This design was run with a modified .lib file in place of the original IHP SG13G2 PDK's. Gate delays, capacitances and power were changed (see the excerpt below), so these are not the results of the original IHP SG13G2. The PDK's .lef, .gds and wire RC files are unchanged.

<file path="config.mk">
export PLATFORM = ihp-sg13g2
export DESIGN_NAME = slot_scheduler
export DESIGN_NICKNAME = d
export VERILOG_FILES = /design/src/rtl/slot_scheduler.sv
export SDC_FILE = /design/constraint.sdc
export NUM_CORES = 1
export LEC_CHECK = 0
export ABC_AREA = 1
export BUFFER_PORTS_ARGS = -buffer_cell sg13g2_buf_1
export CAP_MARGIN = 20
export CELL_PAD_IN_SITES_DETAIL_PLACEMENT = 0
export CELL_PAD_IN_SITES_GLOBAL_PLACEMENT = 1
export CORE_MARGIN = 25
export CORE_UTILIZATION = 44
export DETAILED_ROUTE_END_ITERATION = 16
export LIB_FILES = /design/modified/sg13g2_stdcell_typ_1p20V_25C.lib
export PLACE_DENSITY = 0.9
export SLEW_MARGIN = 0
export SYNTH_ARGS = -nofsm -noshare
export SYNTH_HDL_FRONTEND = slang
export SYNTH_SLANG_ARGS = --single-unit
export TNS_END_PERCENT = 1
</file>
<file path="constraint.sdc">
create_clock -name clk -period 2.2 [get_ports clk]
set_input_delay 0.44 -clock clk [delete_from_list [all_inputs] [get_ports clk]]
set_output_delay 0.44 -clock clk [all_outputs]
set_load 0.1 [all_outputs]
</file>
<file path="src/rtl/slot_scheduler.sv">
// Round-robin time-slot sequencer: walks the enabled slots of a frame, holding each
// for a programmable dwell, and drives 4'hF whenever no slot is active.
module slot_scheduler #(
  parameter int NUM_SLOTS = 9,
  parameter int DWELL_W   = 8
) (
  input  logic                 clk,
  input  logic                 reset,
  input  logic                 enable,
  input  logic [NUM_SLOTS-1:0] slot_mask,
  input  logic [DWELL_W-1:0]   dwell,
  input  logic                 advance,
  input  logic                 hold,
  output logic [3:0]           current_slot,
  output logic                 slot_valid,
  output logic                 slot_start,
  output logic                 frame_wrap
);

  typedef enum logic {IDLE = 1'b0, DWELL = 1'b1} state_t;

  localparam logic [3:0] NO_SLOT = 4'hF;

  function automatic logic [3:0] lowest_set(input logic [NUM_SLOTS-1:0] m);
    logic [3:0] idx;
    idx = NO_SLOT;
    for (int i = NUM_SLOTS - 1; i >= 0; i--) begin
      if (m[i]) idx = 4'(i);
    end
    return idx;
  endfunction

  function automatic logic [3:0] lowest_above(input logic [NUM_SLOTS-1:0] m,
                                              input logic [3:0]           cur);
    logic [3:0] idx;
    idx = NO_SLOT;
    for (int i = NUM_SLOTS - 1; i >= 0; i--) begin
      if (m[i] && (i > int'(cur))) idx = 4'(i);
    end
    return idx;
  endfunction

  state_t             r_state;
  logic [DWELL_W-1:0] r_cnt;
  logic [3:0]         r_slot;
  logic               r_valid;
  logic               r_start;
  logic               r_wrap;

  state_t             w_state_n;
  logic [DWELL_W-1:0] w_cnt_n;
  logic [3:0]         w_slot_n;
  logic               w_valid_n;
  logic               w_start_n;
  logic               w_wrap_n;

  logic [3:0]         w_first;
  logic [3:0]         w_above;
  logic [3:0]         w_next;
  logic               w_any;
  logic               w_end;
  logic [DWELL_W-1:0] w_load;

  assign w_first = lowest_set(slot_mask);
  assign w_above = lowest_above(slot_mask, r_slot);
  assign w_next  = (w_above != NO_SLOT) ? w_above : w_first;
  assign w_any   = |slot_mask;
  // A zero dwell behaves like one cycle, so the reload value saturates at zero.
  assign w_load  = (dwell == '0) ? '0 : dwell - DWELL_W'(1);
  assign w_end   = advance || (!hold && (r_cnt == '0));

  always_comb begin
    w_state_n = r_state;
    w_cnt_n   = r_cnt;
    w_slot_n  = r_slot;
    w_valid_n = r_valid;
    w_start_n = 1'b0;
    w_wrap_n  = 1'b0;
    case (r_state)
      IDLE: begin
        w_slot_n  = NO_SLOT;
        w_valid_n = 1'b0;
        if (enable && w_any) begin
          w_state_n = DWELL;
          w_slot_n  = w_first;
          w_valid_n = 1'b1;
          w_start_n = 1'b1;
          w_cnt_n   = w_load;
        end
      end
      DWELL: begin
        if (!enable) begin
          w_state_n = IDLE;
          w_slot_n  = NO_SLOT;
          w_valid_n = 1'b0;
        end else if (w_end) begin
          // The mask seen on the deciding cycle picks the successor, or idles the sequencer.
          if (!w_any) begin
            w_state_n = IDLE;
            w_slot_n  = NO_SLOT;
            w_valid_n = 1'b0;
          end else begin
            w_slot_n  = w_next;
            w_start_n = 1'b1;
            w_wrap_n  = (w_next <= r_slot);
            w_cnt_n   = w_load;
          end
        end else if (!hold) begin
          w_cnt_n = r_cnt - DWELL_W'(1);
        end
      end
      default: begin
        w_state_n = IDLE;
        w_slot_n  = NO_SLOT;
        w_valid_n = 1'b0;
      end
    endcase
  end

  always_ff @(posedge clk or posedge reset) begin
    if (reset) begin
      r_state <= IDLE;
      r_cnt   <= '0;
      r_slot  <= NO_SLOT;
      r_valid <= 1'b0;
      r_start <= 1'b0;
      r_wrap  <= 1'b0;
    end else begin
      r_state <= w_state_n;
      r_cnt   <= w_cnt_n;
      r_slot  <= w_slot_n;
      r_valid <= w_valid_n;
      r_start <= w_start_n;
      r_wrap  <= w_wrap_n;
    end
  end

  assign current_slot = r_slot;
  assign slot_valid   = r_valid;
  assign slot_start   = r_start;
  assign frame_wrap   = r_wrap;

endmodule

</file>
<file path="ihp-sg13g2_excerpts/config.mk">
# Excerpt of ihp-sg13g2/config.mk
# The design's config.mk overrides what is set with ?=.
export DONT_USE_CELLS += \
sg13g2_lgcp_1 \
sg13g2_sighold \
sg13g2_slgcp_1 \
sg13g2_dfrbp_2
export CORE_MARGIN ?= 17.5
export PLACE_DENSITY ?= 0.65
export MIN_ROUTING_LAYER    ?= Metal2
export MAX_ROUTING_LAYER    ?= Metal5
</file>
<file path="ihp-sg13g2_excerpts/tech.lef">
# Excerpt of ihp-sg13g2/lef/sg13g2_tech.lef
LAYER Metal2
  TYPE ROUTING ;
  DIRECTION VERTICAL ;
  PITCH 0.48 ;
  WIDTH 0.20 ;
END Metal2
LAYER Metal3
  TYPE ROUTING ;
  DIRECTION HORIZONTAL ;
  PITCH 0.42 ;
  WIDTH 0.20 ;
END Metal3
LAYER Metal4
  TYPE ROUTING ;
  DIRECTION VERTICAL ;
  PITCH 0.48 ;
  WIDTH 0.20 ;
END Metal4
LAYER Metal5
  TYPE ROUTING ;
  DIRECTION HORIZONTAL ;
  PITCH 0.42 ;
  WIDTH 0.20 ;
END Metal5
# Excerpt of ihp-sg13g2/lef/sg13g2_stdcell.lef
SITE CoreSite
  CLASS CORE ;
  SIZE 0.48 BY 3.78 ;
END CoreSite
</file>
<file path="ihp-sg13g2_excerpts/setRC.tcl">
# Excerpt of ihp-sg13g2/setRC.tcl
# kohm/um and pF/um, for estimates until the routed wires are extracted.
set_layer_rc -layer Metal2 -resistance 2.53519E-03 -capacitance 1.69121E-04
set_layer_rc -layer Metal3 -resistance 1.54329E-03 -capacitance 1.82832E-04
set_layer_rc -layer Metal4 -resistance 6.31424E-04 -capacitance 1.66454E-04
set_layer_rc -layer Metal5 -resistance 6.84051E-04 -capacitance 8.57431E-05
set_wire_rc -signal -resistance 2.07259E-03 -capacitance 1.73072E-04
set_wire_rc -clock -resistance 2.48603E-03 -capacitance 1.44812E-04
</file>
<file path="ihp-sg13g2_excerpts/modified/cells.lib">
/* modified .lib (not the original values) */
/* An excerpt, not the whole library; the values are the modified ones that the flow read. It holds,
   for a selection of cell families, the type with the most total area after synthesis of the first
   run. It also covers part of the worst setup path after synthesis of the first run. Delay tables
   are given for some arcs of that path, cut to the rows and columns near its slews and loads. Where
   several tables fit an arc's edges, the slowest sets its delay; tables that set no delay on this
   path are left out. The other tables are samples, cut to their first index points. Everything else
   is left out. */
/* /design/modified/sg13g2_stdcell_typ_1p20V_25C.lib (modified) */
library (sg13g2_stdcell_typ_1p20V_25C) {
  delay_model : table_lookup;
  capacitive_load_unit (1,pf);
  leakage_power_unit : "1pW";
  time_unit : "1ns";
  voltage_unit : "1V";
  nom_voltage : 1.2;
  power_lut_template (POWER_7x7ds1) {
    variable_1 : input_transition_time;
    variable_2 : total_output_net_capacitance;
  }
  lu_table_template (TIMING_DELAY_7x7ds1) {
    variable_1 : input_net_transition;
    variable_2 : total_output_net_capacitance;
  }
  power_lut_template (passive_POWER_7x1ds1) {
    variable_1 : input_transition_time;
  }
  cell (sg13g2_a21oi_1) {
    area : 9.072;
    cell_leakage_power : 222.085;
    pin (Y) {
      direction : "output";
      function : "!((A1*A2)+B1)";
      max_capacitance : 0.3;
      timing () {
        related_pin : "B1";
        timing_sense : negative_unate;
        timing_type : combinational;
        when : "(A1 * !A2)";
        cell_fall (TIMING_DELAY_7x7ds1) {
          index_1 ("0.0966, 0.174");
          index_2 ("0.001, 0.0234, 0.039");
          values ( \
            "0.0488938, 0.133781, 0.175693", \
            "0.0617631, 0.172071, 0.221209" \
          );
        }
      }
      internal_power () {
        related_pin : "B1";
        rise_power (POWER_7x7ds1) {
          index_1 ("0.0186, 0.0966");
          index_2 ("0.001, 0.0234");
          values ( \
            "0.00233707, 0.00280336", \
            "0.00227512, 0.00254401" \
          );
        }
      }
    }
    pin (A1) {
      direction : "input";
      capacitance : 0.00235086;
    }
    pin (A2) {
      direction : "input";
      capacitance : 0.0023786;
    }
    pin (B1) {
      direction : "input";
      capacitance : 0.00224507;
    }
  }
  cell (sg13g2_and2_1) {
    area : 9.072;
    cell_leakage_power : 177.517;
    pin (X) {
      direction : "output";
      function : "(A*B)";
      max_capacitance : 0.3;
      timing () {
        related_pin : "A";
        timing_sense : positive_unate;
        timing_type : combinational;
        cell_rise (TIMING_DELAY_7x7ds1) {
          index_1 ("0.0186, 0.0966");
          index_2 ("0.001, 0.0234, 0.039");
          values ( \
            "0.0835348, 0.170203, 0.225269", \
            "0.124094, 0.211989, 0.266959" \
          );
        }
      }
    }
    pin (A) {
      direction : "input";
      capacitance : 0.00190692;
    }
    pin (B) {
      direction : "input";
      capacitance : 0.00190209;
    }
  }
  cell (sg13g2_buf_2) {
    area : 9.072;
    cell_leakage_power : 219.669;
    pin (X) {
      direction : "output";
      function : "A";
      max_capacitance : 0.6;
      timing () {
        related_pin : "A";
        timing_sense : positive_unate;
        timing_type : combinational;
        cell_rise (TIMING_DELAY_7x7ds1) {
          index_1 ("0.0186, 0.0966");
          index_2 ("0.001, 0.0468");
          values ( \
            "0.0633572, 0.142608", \
            "0.105664, 0.186137" \
          );
        }
      }
    }
    pin (A) {
      direction : "input";
      capacitance : 0.00298596;
    }
  }
  cell (sg13g2_dfrbpq_1) {
    area : 48.9888;
    cell_leakage_power : 765.774;
    pin (Q) {
      direction : "output";
      function : "IQ";
      max_capacitance : 0.3;
      timing () {
        related_pin : "CLK";
        timing_sense : non_unate;
        timing_type : rising_edge;
        cell_fall (TIMING_DELAY_7x7ds1) {
          index_1 ("0.0186, 0.0966");
          index_2 ("0.001, 0.0234");
          values ( \
            "0.138857, 0.188206", \
            "0.172705, 0.222168" \
          );
        }
      }
    }
    pin (CLK) {
      direction : "input";
      capacitance : 0.00224344;
      internal_power () {
        rise_power (passive_POWER_7x1ds1) {
          index_1 ("0.0186, 0.0966, 0.174");
          values ( \
            "0.0115991, 0.0111935, 0.0112212" \
          );
        }
      }
    }
    pin (D) {
      direction : "input";
      capacitance : 0.00114989;
    }
    pin (RESET_B) {
      direction : "input";
      capacitance : 0.00412019;
    }
    ff (IQ,IQN) {
      clear : "RESET_B'";
      clocked_on : "CLK";
      next_state : "D";
    }
  }
  cell (sg13g2_inv_1) {
    area : 5.4432;
    cell_leakage_power : 107.105;
    pin (Y) {
      direction : "output";
      function : "!(A)";
      max_capacitance : 0.3;
      timing () {
        related_pin : "A";
        timing_sense : negative_unate;
        timing_type : combinational;
        cell_rise (TIMING_DELAY_7x7ds1) {
          index_1 ("0.0186, 0.0966, 0.174");
          index_2 ("0.0648, 0.108, 0.18");
          values ( \
            "0.165597, 0.264691, 0.430084", \
            "0.202479, 0.301662, 0.467745", \
            "0.237341, 0.33686, 0.502083" \
          );
        }
      }
    }
    pin (A) {
      direction : "input";
      capacitance : 0.0028101;
    }
  }
  cell (sg13g2_nand2_1) {
    area : 7.2576;
    cell_leakage_power : 151.929;
    pin (Y) {
      direction : "output";
      function : "!(A*B)";
      max_capacitance : 0.3;
      timing () {
        related_pin : "A";
        timing_sense : negative_unate;
        timing_type : combinational;
        cell_fall (TIMING_DELAY_7x7ds1) {
          index_1 ("0.0966, 0.174");
          index_2 ("0.001, 0.0234");
          values ( \
            "0.0767502, 0.240119", \
            "0.0953704, 0.291737" \
          );
        }
      }
      internal_power () {
        related_pin : "B";
        rise_power (POWER_7x7ds1) {
          index_1 ("0.0186, 0.0966, 0.174");
          index_2 ("0.001, 0.0234");
          values ( \
            "0.00232096, 0.00249651", \
            "0.00213945, 0.00233454", \
            "0.00227787, 0.00226116" \
          );
        }
      }
    }
    pin (A) {
      direction : "input";
      capacitance : 0.00225103;
    }
    pin (B) {
      direction : "input";
      capacitance : 0.00232293;
    }
  }
  cell (sg13g2_nor2_1) {
    area : 7.2576;
    cell_leakage_power : 151.75;
    pin (Y) {
      direction : "output";
      function : "!(A+B)";
      max_capacitance : 0.3;
    }
    pin (A) {
      direction : "input";
      capacitance : 0.00307109;
    }
    pin (B) {
      direction : "input";
      capacitance : 0.00294825;
    }
  }
  cell (sg13g2_nor2b_1) {
    area : 9.072;
    pin (Y) {
      direction : "output";
      function : "!(A+!B_N)";
      max_capacitance : 0.3;
      timing () {
        related_pin : "A";
        timing_sense : negative_unate;
        timing_type : combinational;
        cell_rise (TIMING_DELAY_7x7ds1) {
          index_1 ("0.0186, 0.0966, 0.174");
          index_2 ("0.001, 0.0234, 0.039");
          values ( \
            "0.0462718, 0.220195, 0.338315", \
            "0.0763129, 0.266402, 0.384672", \
            "0.0925074, 0.310211, 0.430347" \
          );
        }
      }
    }
    pin (A) {
      direction : "input";
      capacitance : 0.00295271;
    }
    pin (B_N) {
      direction : "input";
      capacitance : 0.00228859;
    }
  }
  cell (sg13g2_o21ai_1) {
    area : 9.072;
    cell_leakage_power : 158.3;
    pin (Y) {
      direction : "output";
      function : "!((A1+A2)*B1)";
      max_capacitance : 0.3;
      timing () {
        related_pin : "A1";
        timing_sense : negative_unate;
        timing_type : combinational;
        cell_rise (TIMING_DELAY_7x7ds1) {
          index_1 ("0.0186, 0.0966");
          index_2 ("0.001, 0.0234");
          values ( \
            "0.0728572, 0.243753", \
            "0.10393, 0.279075" \
          );
        }
      }
    }
    pin (A1) {
      direction : "input";
      capacitance : 0.00296696;
    }
    pin (A2) {
      direction : "input";
      capacitance : 0.00293973;
    }
    pin (B1) {
      direction : "input";
      capacitance : 0.00282447;
    }
  }
  cell (sg13g2_xor2_1) {
    area : 14.5152;
    cell_leakage_power : 243.958;
    pin (X) {
      direction : "output";
      function : "(A^B)";
      max_capacitance : 0.3;
      timing () {
        related_pin : "A";
        timing_sense : non_unate;
        timing_type : combinational;
        cell_rise (TIMING_DELAY_7x7ds1) {
          index_1 ("0.0186, 0.0966");
          index_2 ("0.001, 0.0234");
          values ( \
            "0.0939619, 0.305067", \
            "0.139743, 0.358027" \
          );
        }
      }
    }
    pin (A) {
      direction : "input";
      capacitance : 0.00448131;
    }
    pin (B) {
      direction : "input";
      capacitance : 0.00400578;
    }
  }
}
</file>
Results with the modified .lib:
Yosys cells after proc, flatten, opt, wreduce, memory -nomap -nowiden
Index checks and enable logic that the tools add are counted.

cells by class
  add/sub/neg operators = 2
  order comparisons = 9
  equality and inequality tests = 7
  mux-type cells = 46
  bitwise logic cells = 1
  reduce and logical (&&, ||, !) cells = 17

operators with widths
  kind                   count
  $mux W4                20
  $mux W8                6
  $gt A3 B4 Y1 const A   4
  $logic_not A8 Y1       2
  $pmux W8 S2            1
  $sub A8 B1 Y8 const B  2
  $mux W1                13
  $logic_and A1 B1 Y1    10
  $reduce_or A9 Y1       1
  $gt A2 B4 Y1 const A   2
  $pmux W4 S2            1
  $mux W3                2
  $ne A3 B2 Y1 const B   2
  $ne A3 B3 Y1 const B   2
  $pmux W1 S2            3
  $gt A1 B4 Y1 const A   1
  $gt A4 B4 Y1 const A   1
  $le A4 B4 Y1           1
  $ne A2 B2 Y1 const B   2
  $ne A4 B4 Y1 const B   1
  $reduce_and A4 Y1      1
  $reduce_and A2 Y1      1
  $logic_not A1 Y1       1
  $logic_or A1 B1 Y1     1
  $not A1 Y1             1

word-level totals
  bits in registers = 16
  input port bits = 22
  output and inout port bits = 7
  word-level logic and storage cells = 88

Depth between registers and ports, before layout
Gate-level depths: netlist of the first run.

  word-level depth = 17
  depth in mapped cells = 14
  depth with buffers taken out = 14

Worst setup path before layout of the first run
No wires, ideal clock.

  kind = register to register
  from = register r_slot[1], in the netlist current_slot[1]
  to = register r_wrap, in the netlist frame_wrap
  library setup time = 0.113 ns
  arrival time = 1.525 ns
  required time = 2.087 ns
  path slack = 0.562 ns
  cell stages (with the launch flop) = 12
  path buffers = 0
  period minus slack after synthesis = 1.638 ns
  cells stage by stage = dfrbpq_1 inv_1 a21oi_1 nor2_1 nor2b_1 nand2_1 nor2b_1 a21oi_1 a21oi_1 inv_1 o21ai_1 a21oi_1

between the ends
  cells in the longest elaborated chain, start to end = 17
  elaborated cells between the ends (all ways) = 31
  those cells by class = order compare (9); eq/ne (1); mux (13); reduce/logical (8)

RTL lines
  element                 RTL line  RTL
  from (decl)             45        logic [3:0] r_slot;
  from (signal assigned)  131       r_slot <= w_slot_n;
  $gt A4 B4 Y1            38        if (m[i] && (i > int'(cur))) idx = 4'(i);
  $logic_and A1 B1 Y1     38
  $mux W3                 38
  $mux W4 (7 in series)   38
  $ne A4 B4 Y1            66        assign w_next = (w_above != NO_SLOT) ? w_above : w_first;
  $mux W4                 66
  $le A4 B4 Y1 *          105       w_wrap_n = (w_next <= r_slot);
  $mux W1 *               98        if (!w_any) begin
  $mux W1 *               96        end else if (w_end) begin
  $mux W1 *               92        if (!enable) begin
  $mux W1 *               79        case (r_state)
  named net w_wrap_n      55        logic w_wrap_n;
  to (signal assigned)    134       r_wrap <= w_wrap_n;
  to (decl)               48        logic r_wrap;

The timed path passes the listed nets; every way through them passes the cells marked *.
A chain may end at the register's enable or synchronous reset.

Worst setup path in the final report of the first run
  from = register r_cnt[0]
  to = register r_cnt[2]

between the ends
  cells in the longest elaborated chain, start to end = 6
  elaborated cells between the ends (all ways) = 11
  those cells by class = add/sub (1); eq/ne (2); mux (4); reduce/logical (4)

RTL lines
  element                                                RTL line  RTL
  from (decl)                                            44        logic [DWELL_W-1:0] r_cnt;
  from (signal assigned)                                 130       r_cnt <= w_cnt_n;
  branches (longest 6 deep; another with $sub A8 B1 Y8)  --

Several ways; the timed one is not identified. The select of a mux whose other input is x is not followed.

Cells and area after synthesis of the first run, for the excerpt's cell types
cells by type
  library cell                   count  area of all instances (um^2)
  dfrbpq_1                       16     783.8
  a21oi_1                        44     399.2
  nand2_1                        35     254.0
  inv_1                          41     223.2
  nor2_1                         28     203.2
  o21ai_1                        17     154.2
  nor2b_1                        6      54.4
  xor2_1                         3      43.5
  and2_1                         1      9.1
  buf_2                          1      9.1
  types not in the excerpt (12)  26     282.9
  all cells                      218    2416.6

Slew, load and delay along the worst setup path after synthesis of the first run
No wires, ideal clock.

start of the path
  kind = register to register
  clock arrival at the launching flip-flop = 0.0000 ns

arcs
  library cell  timing arc  edges         input transition (ns)  fanout  load (pF)  arc delay (ns)  output arrival (ns)
  dfrbpq_1      CLK to Q    rise to fall  0.0000                 4       0.0101     0.1508          0.1508
  inv_1         A to Y      fall to rise  0.0365                 6       0.1120     0.2823          0.4331
  a21oi_1       A2 to Y     rise to fall  0.3788                 2       0.0059     0.1734          0.6065
  nor2_1        A to Y      fall to rise  0.1219                 3       0.0069     0.1411          0.7476
  nor2b_1       B_N to Y    rise to rise  0.1170                 4       0.0092     0.2084          0.9560
  nand2_1       A to Y      rise to fall  0.1331                 2       0.0060     0.1253          1.0813
  nor2b_1       A to Y      fall to rise  0.0950                 2       0.0052     0.1110          1.1923
  a21oi_1       B1 to Y     rise to fall  0.0979                 2       0.0046     0.0628          1.2551
  a21oi_1       A1 to Y     fall to rise  0.0667                 1       0.0029     0.0822          1.3373
  inv_1         A to Y      rise to fall  0.0884                 1       0.0029     0.0365          1.3738
  o21ai_1       A1 to Y     fall to rise  0.0240                 1       0.0023     0.0852          1.4589
  a21oi_1       A1 to Y     rise to fall  0.0707                 1       0.0012     0.0662          1.5252

at the end point
  arrival time = 1.5252 ns
  required time = 2.0870 ns
  path slack = 0.5618 ns

Results with the modified .lib:
==> results of run 1 <==
==> area by class of cell <==
type / instances / share of cell area
clock buffer: 5 / 0.0266
inverter: 43 / 0.0885
multi-input combinational: 158 / 0.507
sequential: 16 / 0.287
timing repair buffer: 34 / 0.0905
==> worst min path at each step <==
stage | startpoint | to | slack [ps] | cells after the start
floorplan | r_cnt[6]$_DFFE_PP0P_ | r_cnt[6]$_DFFE_PP0P_ | 270 | 2
global placement | slot_valid$_DFFE_PP0P_ | slot_valid$_DFFE_PP0P_ | 260 | 2
detailed placement | slot_valid$_DFFE_PP0P_ | slot_valid$_DFFE_PP0P_ | 260 | 2
CTS | slot_valid$_DFFE_PP0P_ | slot_valid$_DFFE_PP0P_ | 270 | 2
global route | slot_valid$_DFFE_PP0P_ | slot_valid$_DFFE_PP0P_ | 300 | 2
finish | slot_valid$_DFFE_PP0P_ | slot_valid$_DFFE_PP0P_ | 270 | 2
==> sequential cells by signal, summed over array words and instances, names as in the netlist <==
register,count
r_cnt,8
current_slot,4
frame_wrap,1
r_state,1
slot_start,1
slot_valid,1
==> through the flow <==
step / worst slack [ps] / std cells
floorplan: 562 / 218
global placement: 260 / 251
detailed placement: 238 / 251
CTS: 378 / 256
global route: 168 / 256
finish: 383 / 256
==> routing by layer <==
metal,part of all wire,GRT usage,vias to the layer above
Metal2,0.52,0.110,605
Metal3,0.47,0.0734,12
Metal4,0.012,0,0
Metal1,-,-,786
Metal5,0,0,-
==> tightest hold or removal path, cell delays in order (launching register included) <==
cell	delay, ps
dfrbpq_1	160
inv_1	20
a21oi_1	50
==> where the power goes <==
group          internal [W]  total, W  switching, W
Sequential         0.000463  0.000487     0.0000242
Clock              0.000104  0.000163     0.0000587
Combinational     0.0000902  0.000242      0.000151
==> layout by cell type, fill, tap and decap left out, types with 2 or more instances in the layout <==
master,Yosys,layout
a21oi_2,2,2
buf_4,0,5
nand3_1,4,4
inv_1,41,41
buf_1,0,34
nor2_1,28,28
nand2b_1,3,3
a21oi_1,44,44
nor2_2,4,4
xor2_1,3,3
o21ai_1,17,17
a22oi_1,4,4
dfrbpq_1,16,16
nand2_2,3,3
nor2b_1,6,6
nand2_1,35,35
==> cell families (layout without fill, tap and decap cells) <==
| group | Yosys count | in the layout | share of synthesized area |
|---|---|---|---|
| compound gates | 67 | 67 | 0.259 |
| simple gates | 88 | 88 | 0.295 |
| xor+xnor | 3 | 3 | 0.0180 |
| buf+inv | 44 | 82 | 0.104 |
| flops | 16 | 16 | 0.324 |
==> impl_metrics.csv, run 1 <==
group,metric,value,unit
worst_hold_path,hold_path_class,"flop to flop",
yosys,yosysMostFrequentCell,"a21oi_1",
setup_path,start_kind,"flop",
setup_path,crit_type,"flop to flop",
setup_path,worst_setup_path_end_kind,"flop",
routing,drtIter0Drc,87,
routing,metal4WireLength,57,um
placement,dp_hpwl,4.06,mm
yosys,yosysUniqueCellTypes,22,
yosys,ys_ff_latch,16,
clocking,cts_setup_buffers,0,
setup_path,reg2regPathDepth,14,
setup_path,r2r_setup_slack,380,ps
routing,num_vias,1403,
yosys,syn-num-nets,240,
clocking,htreeDepth,2,
floorplan,ioPinCount,29,
finish,drive_gt1_frac,0.0703,
pwr,peakVddDrop,4.58,mV
setup_path,critical_path.slowest_cell,"dfrbpq_1",
finish,antenna_cells,0,
routing,viasPerCell,5.48,
clocking,cts_buffers,5,
setup_path,critPathRequiredTime,2290,ps
placement,globalplace.congestion,0.507,
sta,hold_violations,0,
sta,drv_fanout,0,
finish,multi_input_area,1380,um2
sta,final-max-slew-violation-count,0,
yosys,ys_warn_count,1,
routing,drc,0,
yosys,synth_area_leaders,"dfrbpq_1 (32%), a21oi_1 (17%), nand2_1 (11%), inv_1 (9.2%), nor2_1 (8.4%)",
global_routing,grt_use_total,0.0448,
setup_path,critPathMaxStageDelay,200,ps
floorplan,die_y,124,um
yosys,yosysTopAreaCell,"dfrbpq_1",
placement,placed_area,2650,um2
yosys,synth_area,2420,um2
pwr,p_per_area,327,nW/um2
setup_path,arrival,1910,ps
pwr,p_total,0.000892,W
routing,ant_nets,0,
sta,skew,1.13,ps
finish,num-nets-final,280,
floorplan,core,5270,um2
routing,routedWlPerCell,18.5,um
sta,max_freq,550,MHz
routing,metal2_length,2.45,mm
yosys,synth_common_cells,"a21oi_1 (44), inv_1 (41), nand2_1 (35), nor2_1 (28), o21ai_1 (17)",
floorplan,rows,19,
clocking,cts_tree,"built",
floorplan,die-area,15400,um2
clocking,ctsHoldBuffers,0,
setup_path,path_buf_inv,2,
routing,drtPass1Iterations,4,
sta,fin_crit_sh,0.826,
outcome,status,"complete, no violations",
sta,setup_viol,0,
setup_path,cp_common_cell,"nor2_2",
sta,rsz0062_at_grt,"false",
sta,min_period,1820,ps
yosys,yosysSeqAreaShare,0.324,
yosys,yosys_most_used_dff,"dfrbpq_1",
setup_path,crit_cells,14,
yosys,synth_top_area_frac,0.324,
setup_path,crit_chain,"nor2_2 -> nand2_2 -> nor2_2 -> nand2b_2 -> nor2_2 -> nand2_2 -> nor2_2 -> a21oi_2 -> nand2_2 -> buf_1 -> buf_1 -> a21oi_1 -> a21oi_1 -> a21oi_1",
run,maxCapViolCount,0,
clocking,clk_pin_slew_worst_paths,40,ps
setup_path,r2r-start,"r_cnt[0]$_DFFE_PP0P_",
routing,routed-wl-metal3,2.22,mm
sta,setup_tns,0,ps
setup_path,path_max_fanout,7,
clocking,cts.sinks,16,
floorplan,die_x,124,um
finish,syn2layout_area_growth,12.8,%
setup_path,critPathLaunch,"r_cnt[0]$_DFFE_PP0P_",
sta,whs,267,ps
finish,seqCellArea,784,um2
placement,io_buffers,28,
finish,fin_util,0.517,
floorplan,taps,0,
finish,final_area,2730,um2
global_routing,antenna_found_initial,0,
sta,worst_pin_slew,483,ps
sta,slew_headroom,0.807,
floorplan,initial_utilization,0.458,
setup_path,worstSetupEndpoint,"r_cnt[2]$_DFFE_PP0P_",
yosys,syn_inst,218,
setup_path,cp_top_family,"simple AND/OR/NAND/NOR gates",
yosys,avgSynthCellArea,11.1,um2
global_routing,grt_pass1_vias,1398,
global_routing,gr-total-overflow,0,
clocking,clockBufferDepth,2,
setup_path,r2r_end,"r_cnt[2]$_DFFE_PP0P_",
clocking,cts_root_buf,"buf_4",
pwr,p_leak,209,nW
clocking,cts-resized-gates,0,
finish,fillCellCount,333,
clocking,clk_latency,210,ps
global_routing,grt_max_degree,9,
routing,routed_wl,4.73,mm
global_routing,grt_pass1_wl,7.85,mm
Power figures use the tool's default switching activity.
==> run 2, diff against run 1 <==
- CORE_UTILIZATION: 44 -> 41
- PLACE_DENSITY: 0.9 -> 0.85
- clock period: 2.2 -> 1.7 ns (I/O delays scaled with it)
Results with the modified .lib:
==> run 2 against run 1 <==
Net effect: sequential cell count unchanged; hold slack improved by 5.8 ps; total power increased by 34%; clock power increased by 36%; final cell count increased by 6.6%; combinational power increased by 43%; cell area increased by 7.4%; register-to-register slack got worse by 240 ps; first-iteration DRC count decreased by 37%; critical path depth unchanged; via count increased by 3.3%.
==> impl_metrics.csv, run 2 (same netlist as run 1, synthesis figures left out) <==
group,metric,value,unit
floorplan,rows,19,
floorplan,core,5480,um2
global_routing,grt_max_degree,9,
clocking,cts_root_buf,"buf_4",
finish,top_register,"r_cnt",
setup_path,start_kind,"flop",
floorplan,die-area,16100,um2
routing,routed_wl,4.94,mm
routing,routedWlPerCell,18.1,um
setup_path,r2r_setup_slack,140,ps
clocking,clk_pin_slew_worst_paths,40,ps
finish,final_area,2930,um2
global_routing,antenna_found_initial,0,
sta,slew_headroom,0.807,
clocking,clockBufferDepth,2,
routing,metal2_length,2.55,mm
routing,num_vias,1450,
sta,max_freq,641,MHz
placement,placed_area,2790,um2
finish,fillCellCount,347,
placement,dp.cells,264,
run,maxCapViolCount,0,
setup_path,crit_type,"flop to flop",
placement,dp_hpwl,4.15,mm
global_routing,grt_pass1_vias,1468,
finish,final_common_cell,"buf_1",
finish,antenna_cells,0,
routing,metal4WireLength,110,um
outcome,status,"complete, no violations",
finish,num-nets-final,297,
routing,routed-wl-metal3,2.29,mm
clocking,cts_tree,"built",
sta,hold_violations,0,
pwr,p_per_area,409,nW/um2
sta,min_period,1560,ps
floorplan,taps,0,
finish,fin_util,0.534,
pwr,p_sw,0.000321,W
global_routing,gr-total-overflow,0,
floorplan,die_x,127,um
pwr,comb_power_share,0.290,
placement,io_buffers,28,
floorplan,die_y,127,um
sta,rsz0062_at_grt,"true",
setup_path,critPathRequiredTime,1800,ps
pwr,seqPwrFrac,0.525,
floorplan,ioPinCount,29,
placement,globalplace.congestion,0.475,
routing,drc,0,
routing,viasPerCell,5.31,
global_routing,grt_use_total,0.0446,
finish,mostFrequentLayoutCells,"buf_1 (48), a21oi_1 (43), inv_1 (41)",
finish,largest_register_ffs,8,
finish,drive_gt1_frac,0.103,
finish,syn2layout_area_growth,21.2,%
setup_path,path_max_fanout,8,
sta,setup_viol,0,
sta,fin_crit_sh,0.918,
sta,whs,273,ps
floorplan,initial_utilization,0.441,
global_routing,grt_pass1_wl,8.04,mm
clocking,htreeDepth,2,
routing,drtIter0Drc,55,
routing,ant_nets,0,
sta,worst_pin_slew,484,ps
routing,drtPass1Iterations,4,
pwr,p_leak,211,nW
worst_hold_path,hold_path_class,"flop to flop",
clocking,cts_buffers,5,
sta,drv_fanout,0,
sta,final-max-slew-violation-count,0,
pwr,p_sw_frac,0.268,
pwr,p_int,0.000876,W
sta,skew,4.31,ps
setup_path,worst_setup_path_end_kind,"flop",
pwr,peakVddDrop,3.54,mV
clocking,cts.sinks,16,
setup_path,arrival,1660,ps
pwr,clockPowerShare,0.185,
finish,instances_no_fill,273,
clocking,clk_latency,220,ps
[run 2: changes by cell type in the layout (fill, tap and decap cells not counted), sizes merged]
| cell | before | now |
|---|---|---|
| buf | 39 | 56 |
[run 2: cell type report]
type	count	area (um2)	area share
multi-input cells	158	1410	0.482
flip-flops and latches	16	784	0.268
repair buffers	51	419	0.143
inverters	43	241	0.0824
clock buffers	5	72.6	0.0248
[run 2: power by group through the flow]
stage               Sequential [W]  Combinational [W]  Clock, W
floorplan                 0.000646           0.000226         0
global placement          0.000635           0.000334         0
detailed placement        0.000634           0.000334         0
CTS                       0.000629           0.000336  0.000226
global route              0.000634           0.000386  0.000244
finish                    0.000629           0.000347  0.000221
[run 2: critical path: stages, from the launching register on]
cell and delay, ps:
dfrbpq_1 190, nor2_2 80, nand2_2 100, nor2_2 80, nand2b_2 100, nor2_2 100, nand2_2 100, nor2_2 80
a21oi_2 90, nand2_2 110, inv_2 40, a21oi_2 120, buf_8 130, nor2_1 40, a21oi_1 70
[run 2: through the flow]
step	worst slack, ps	power, W	TNS (ps)
floorplan	61.8	0.000872	0
global placement	-116	0.000969	-361
detailed placement	-70.4	0.000968	-463
CTS	79.4	0.00119	0
global route	-34.4	0.00126	-116
finish	139	0.00120	0
[run 2: path summary, 6_finish.rpt]
check | startpoint | cells after the start | end
min reg2reg | slot_valid$_DFFE_PP0P_ | 2 | slot_valid$_DFFE_PP0P_
max | r_cnt[1]$_DFFE_PP0P_ | 14 | r_cnt[4]$_DFFE_PP0P_
min | slot_valid$_DFFE_PP0P_ | 2 | slot_valid$_DFFE_PP0P_
max reg2reg | r_cnt[1]$_DFFE_PP0P_ | 14 | r_cnt[4]$_DFFE_PP0P_
min in group asynchronous | reset | 2 | r_state$_DFF_PP0_
max in group asynchronous | reset | 3 | r_cnt[0]$_DFFE_PP0P_
[run 2: timing repair]
item | in CTS | in global routing
hold buffers | 0 | 0
setup buffers | 0 | 4
resized for setup | 0 | 8
endpoints found under the setup margin | 0 | 11
[run 2: per-layer routing]
layer   global-route usage  part of all wire  vias up
Metal1                   -                 -      822
Metal2               0.105              0.51      608
Metal3              0.0768              0.46       20
Metal4                   0             0.022        0
Metal5                   0                 0        -
==> run 3, diff against run 2 <==
==> constraint.sdc (replaced) <==
create_clock -name clk -period 1.7 [get_ports clk]
set_input_delay 0 -clock clk [delete_from_list [all_inputs] [get_ports clk]]
set_output_delay 0 -clock clk [all_outputs]
set_load 0.1 [all_outputs]
Results with the modified .lib:
==> run 3 against run 2 <==
Net effect: sequential power is essentially flat; clock skew grew 1.3 ps; critical path depth is the same; register-to-register slack got worse by 100 ps; critical endpoint is now r_cnt[6]$_DFFE_PP0P_; largest cell class unchanged; largest power group unchanged; highest routed layer unchanged.
==> impl_metrics.csv, run 3 (same netlist as run 1, synthesis figures left out) <==
group,metric,value,unit
clocking,cts_root_buf,"buf_4",
setup_path,worst_setup_path_end_kind,"flop",
pwr,peakVddDrop,2.73,mV
routing,routed_wl,5.18,mm
clocking,clk_latency,220,ps
run,maxCapViolCount,0,
sta,setup_viol,0,
setup_path,crit_type,"flop to flop",
placement,io_buffers,28,
global_routing,grt_pass1_wl,8.08,mm
global_routing,grt_max_degree,9,
clocking,cts_buffers,5,
floorplan,taps,0,
finish,largest_register_ffs,8,
setup_path,path_max_fanout,8,
routing,drtPass1Iterations,4,
pwr,p_per_area,416,nW/um2
finish,mostFrequentLayoutCells,"inv_1 (41), a21oi_1 (41), buf_1 (39)",
routing,viasPerCell,5.55,
sta,final-max-slew-violation-count,0,
sta,min_period,1660,ps
global_routing,grt_pass1_vias,1474,
floorplan,ioPinCount,29,
clocking,cts.sinks,16,
routing,routedWlPerCell,19.3,um
sta,worst_pin_slew,485,ps
floorplan,die_y,127,um
floorplan,die_x,127,um
routing,drtIter0Drc,72,
floorplan,initial_utilization,0.441,
placement,dp_hpwl,4.11,mm
sta,max_freq,601,MHz
routing,num_vias,1487,
finish,instances_no_fill,268,
finish,final_area,2900,um2
pwr,p_leak,213,nW
routing,drc,0,
sta,fin_crit_sh,0.978,
finish,top_register,"r_cnt",
global_routing,antenna_found_initial,0,
global_routing,grt_use_total,0.0456,
sta,slew_headroom,0.806,
clocking,htreeDepth,2,
setup_path,critPathRequiredTime,1800,ps
floorplan,die-area,16100,um2
sta,whs,76.5,ps
global_routing,gr-total-overflow,0,
clocking,clk_pin_slew_worst_paths,40,ps
clocking,cts_tree,"built",
sta,drv_fanout,0,
placement,placed_area,2680,um2
setup_path,arrival,1760,ps
worst_hold_path,hold_path_class,"primary input to flop",
sta,hold_violations,0,
setup_path,start_kind,"flop",
clocking,clockBufferDepth,2,
sta,rsz0062_at_grt,"true",
finish,fin_util,0.530,
sta,skew,5.57,ps
finish,antenna_cells,0,
routing,ant_nets,0,
finish,num-nets-final,292,
floorplan,rows,19,
pwr,p_total,0.00121,W
floorplan,core,5480,um2
finish,syn2layout_area_growth,20.2,%
finish,drive_gt1_frac,0.134,
placement,globalplace.congestion,0.475,
outcome,status,"complete, no violations",
placement,dp.cells,254,
==> run 3: cell types whose count changed in the layout (fill, tap and decap cells not counted), sizes merged <==
| cell | delta |
|---|---|
| buf | -7 |
| dlygate4sd3 | +2 |
==> run 3: repair_timing <==
action,4_1_cts,5_1_grt
hold buffers,2,0
hold endpoints to repair,2,0
setup endpoints to repair,0,13
setup buffers,0,8
resized for setup,0,17
==> run 3: through the flow <==
stage	setup WS (ps)	TNS (ps)
floorplan	61.8	0
CTS	30.0	0
finish	37.4	0
detailed placement	46.7	0
global route	-96.1	-669
global placement	30.0	0
==> run 3: final timing paths <==
kind / to / cells after the start / start / slack [ps]
max: r_cnt[6]$_DFFE_PP0P_ / 14 / r_cnt[0]$_DFFE_PP0P_ / 40
min: r_state$_DFF_PP0_ / 4 / advance / 80
max reg2reg: r_cnt[6]$_DFFE_PP0P_ / 14 / r_cnt[0]$_DFFE_PP0P_ / 40
min reg2reg: slot_valid$_DFFE_PP0P_ / 2 / slot_valid$_DFFE_PP0P_ / 280
min in group asynchronous: current_slot[2]$_DFFE_PP1P_ / 3 / reset / 420
max in group asynchronous: current_slot[1]$_DFFE_PP1P_ / 4 / reset / 990
==> run 3: worst max-delay path, cell delays in order, from the launching register on <==
cell      delay, ps
dfrbpq_2        170
nor2_2           70
nand2_2         110
nor2_2           90
nand2b_2        110
nor2_2          120
nand2_2         110
nor2_2           90
a21oi_2         110
nand2_2         130
inv_2            50
a21oi_2         110
buf_2           130
inv_4            40
o21ai_1         100
==> run 3: final cells by class <==
type                    count  area, um2
flip-flops and latches     16        787
inverters                  43        241
fillers                   359       2580
multi-input cells         158       1430
clock buffers               5       72.6
repair buffers             46        376
==> run 3: power breakdown <==
group / switching (W) / internal, W
sequential: 0.0000292 / 0.000601
clock: 0.0000884 / 0.000135
combinational: 0.000212 / 0.000143
==> run 3: routing by layer <==
| metal | up-vias | wire (um) | GRT usage |
|---|---|---|---|
| Metal5 | - | 0 | 0 |
| Metal4 | 0 | 81 | 0 |
| Metal3 | 28 | 2390 | 0.0806 |
| Metal2 | 651 | 2700 | 0.104 |
| Metal1 | 808 | - | - |
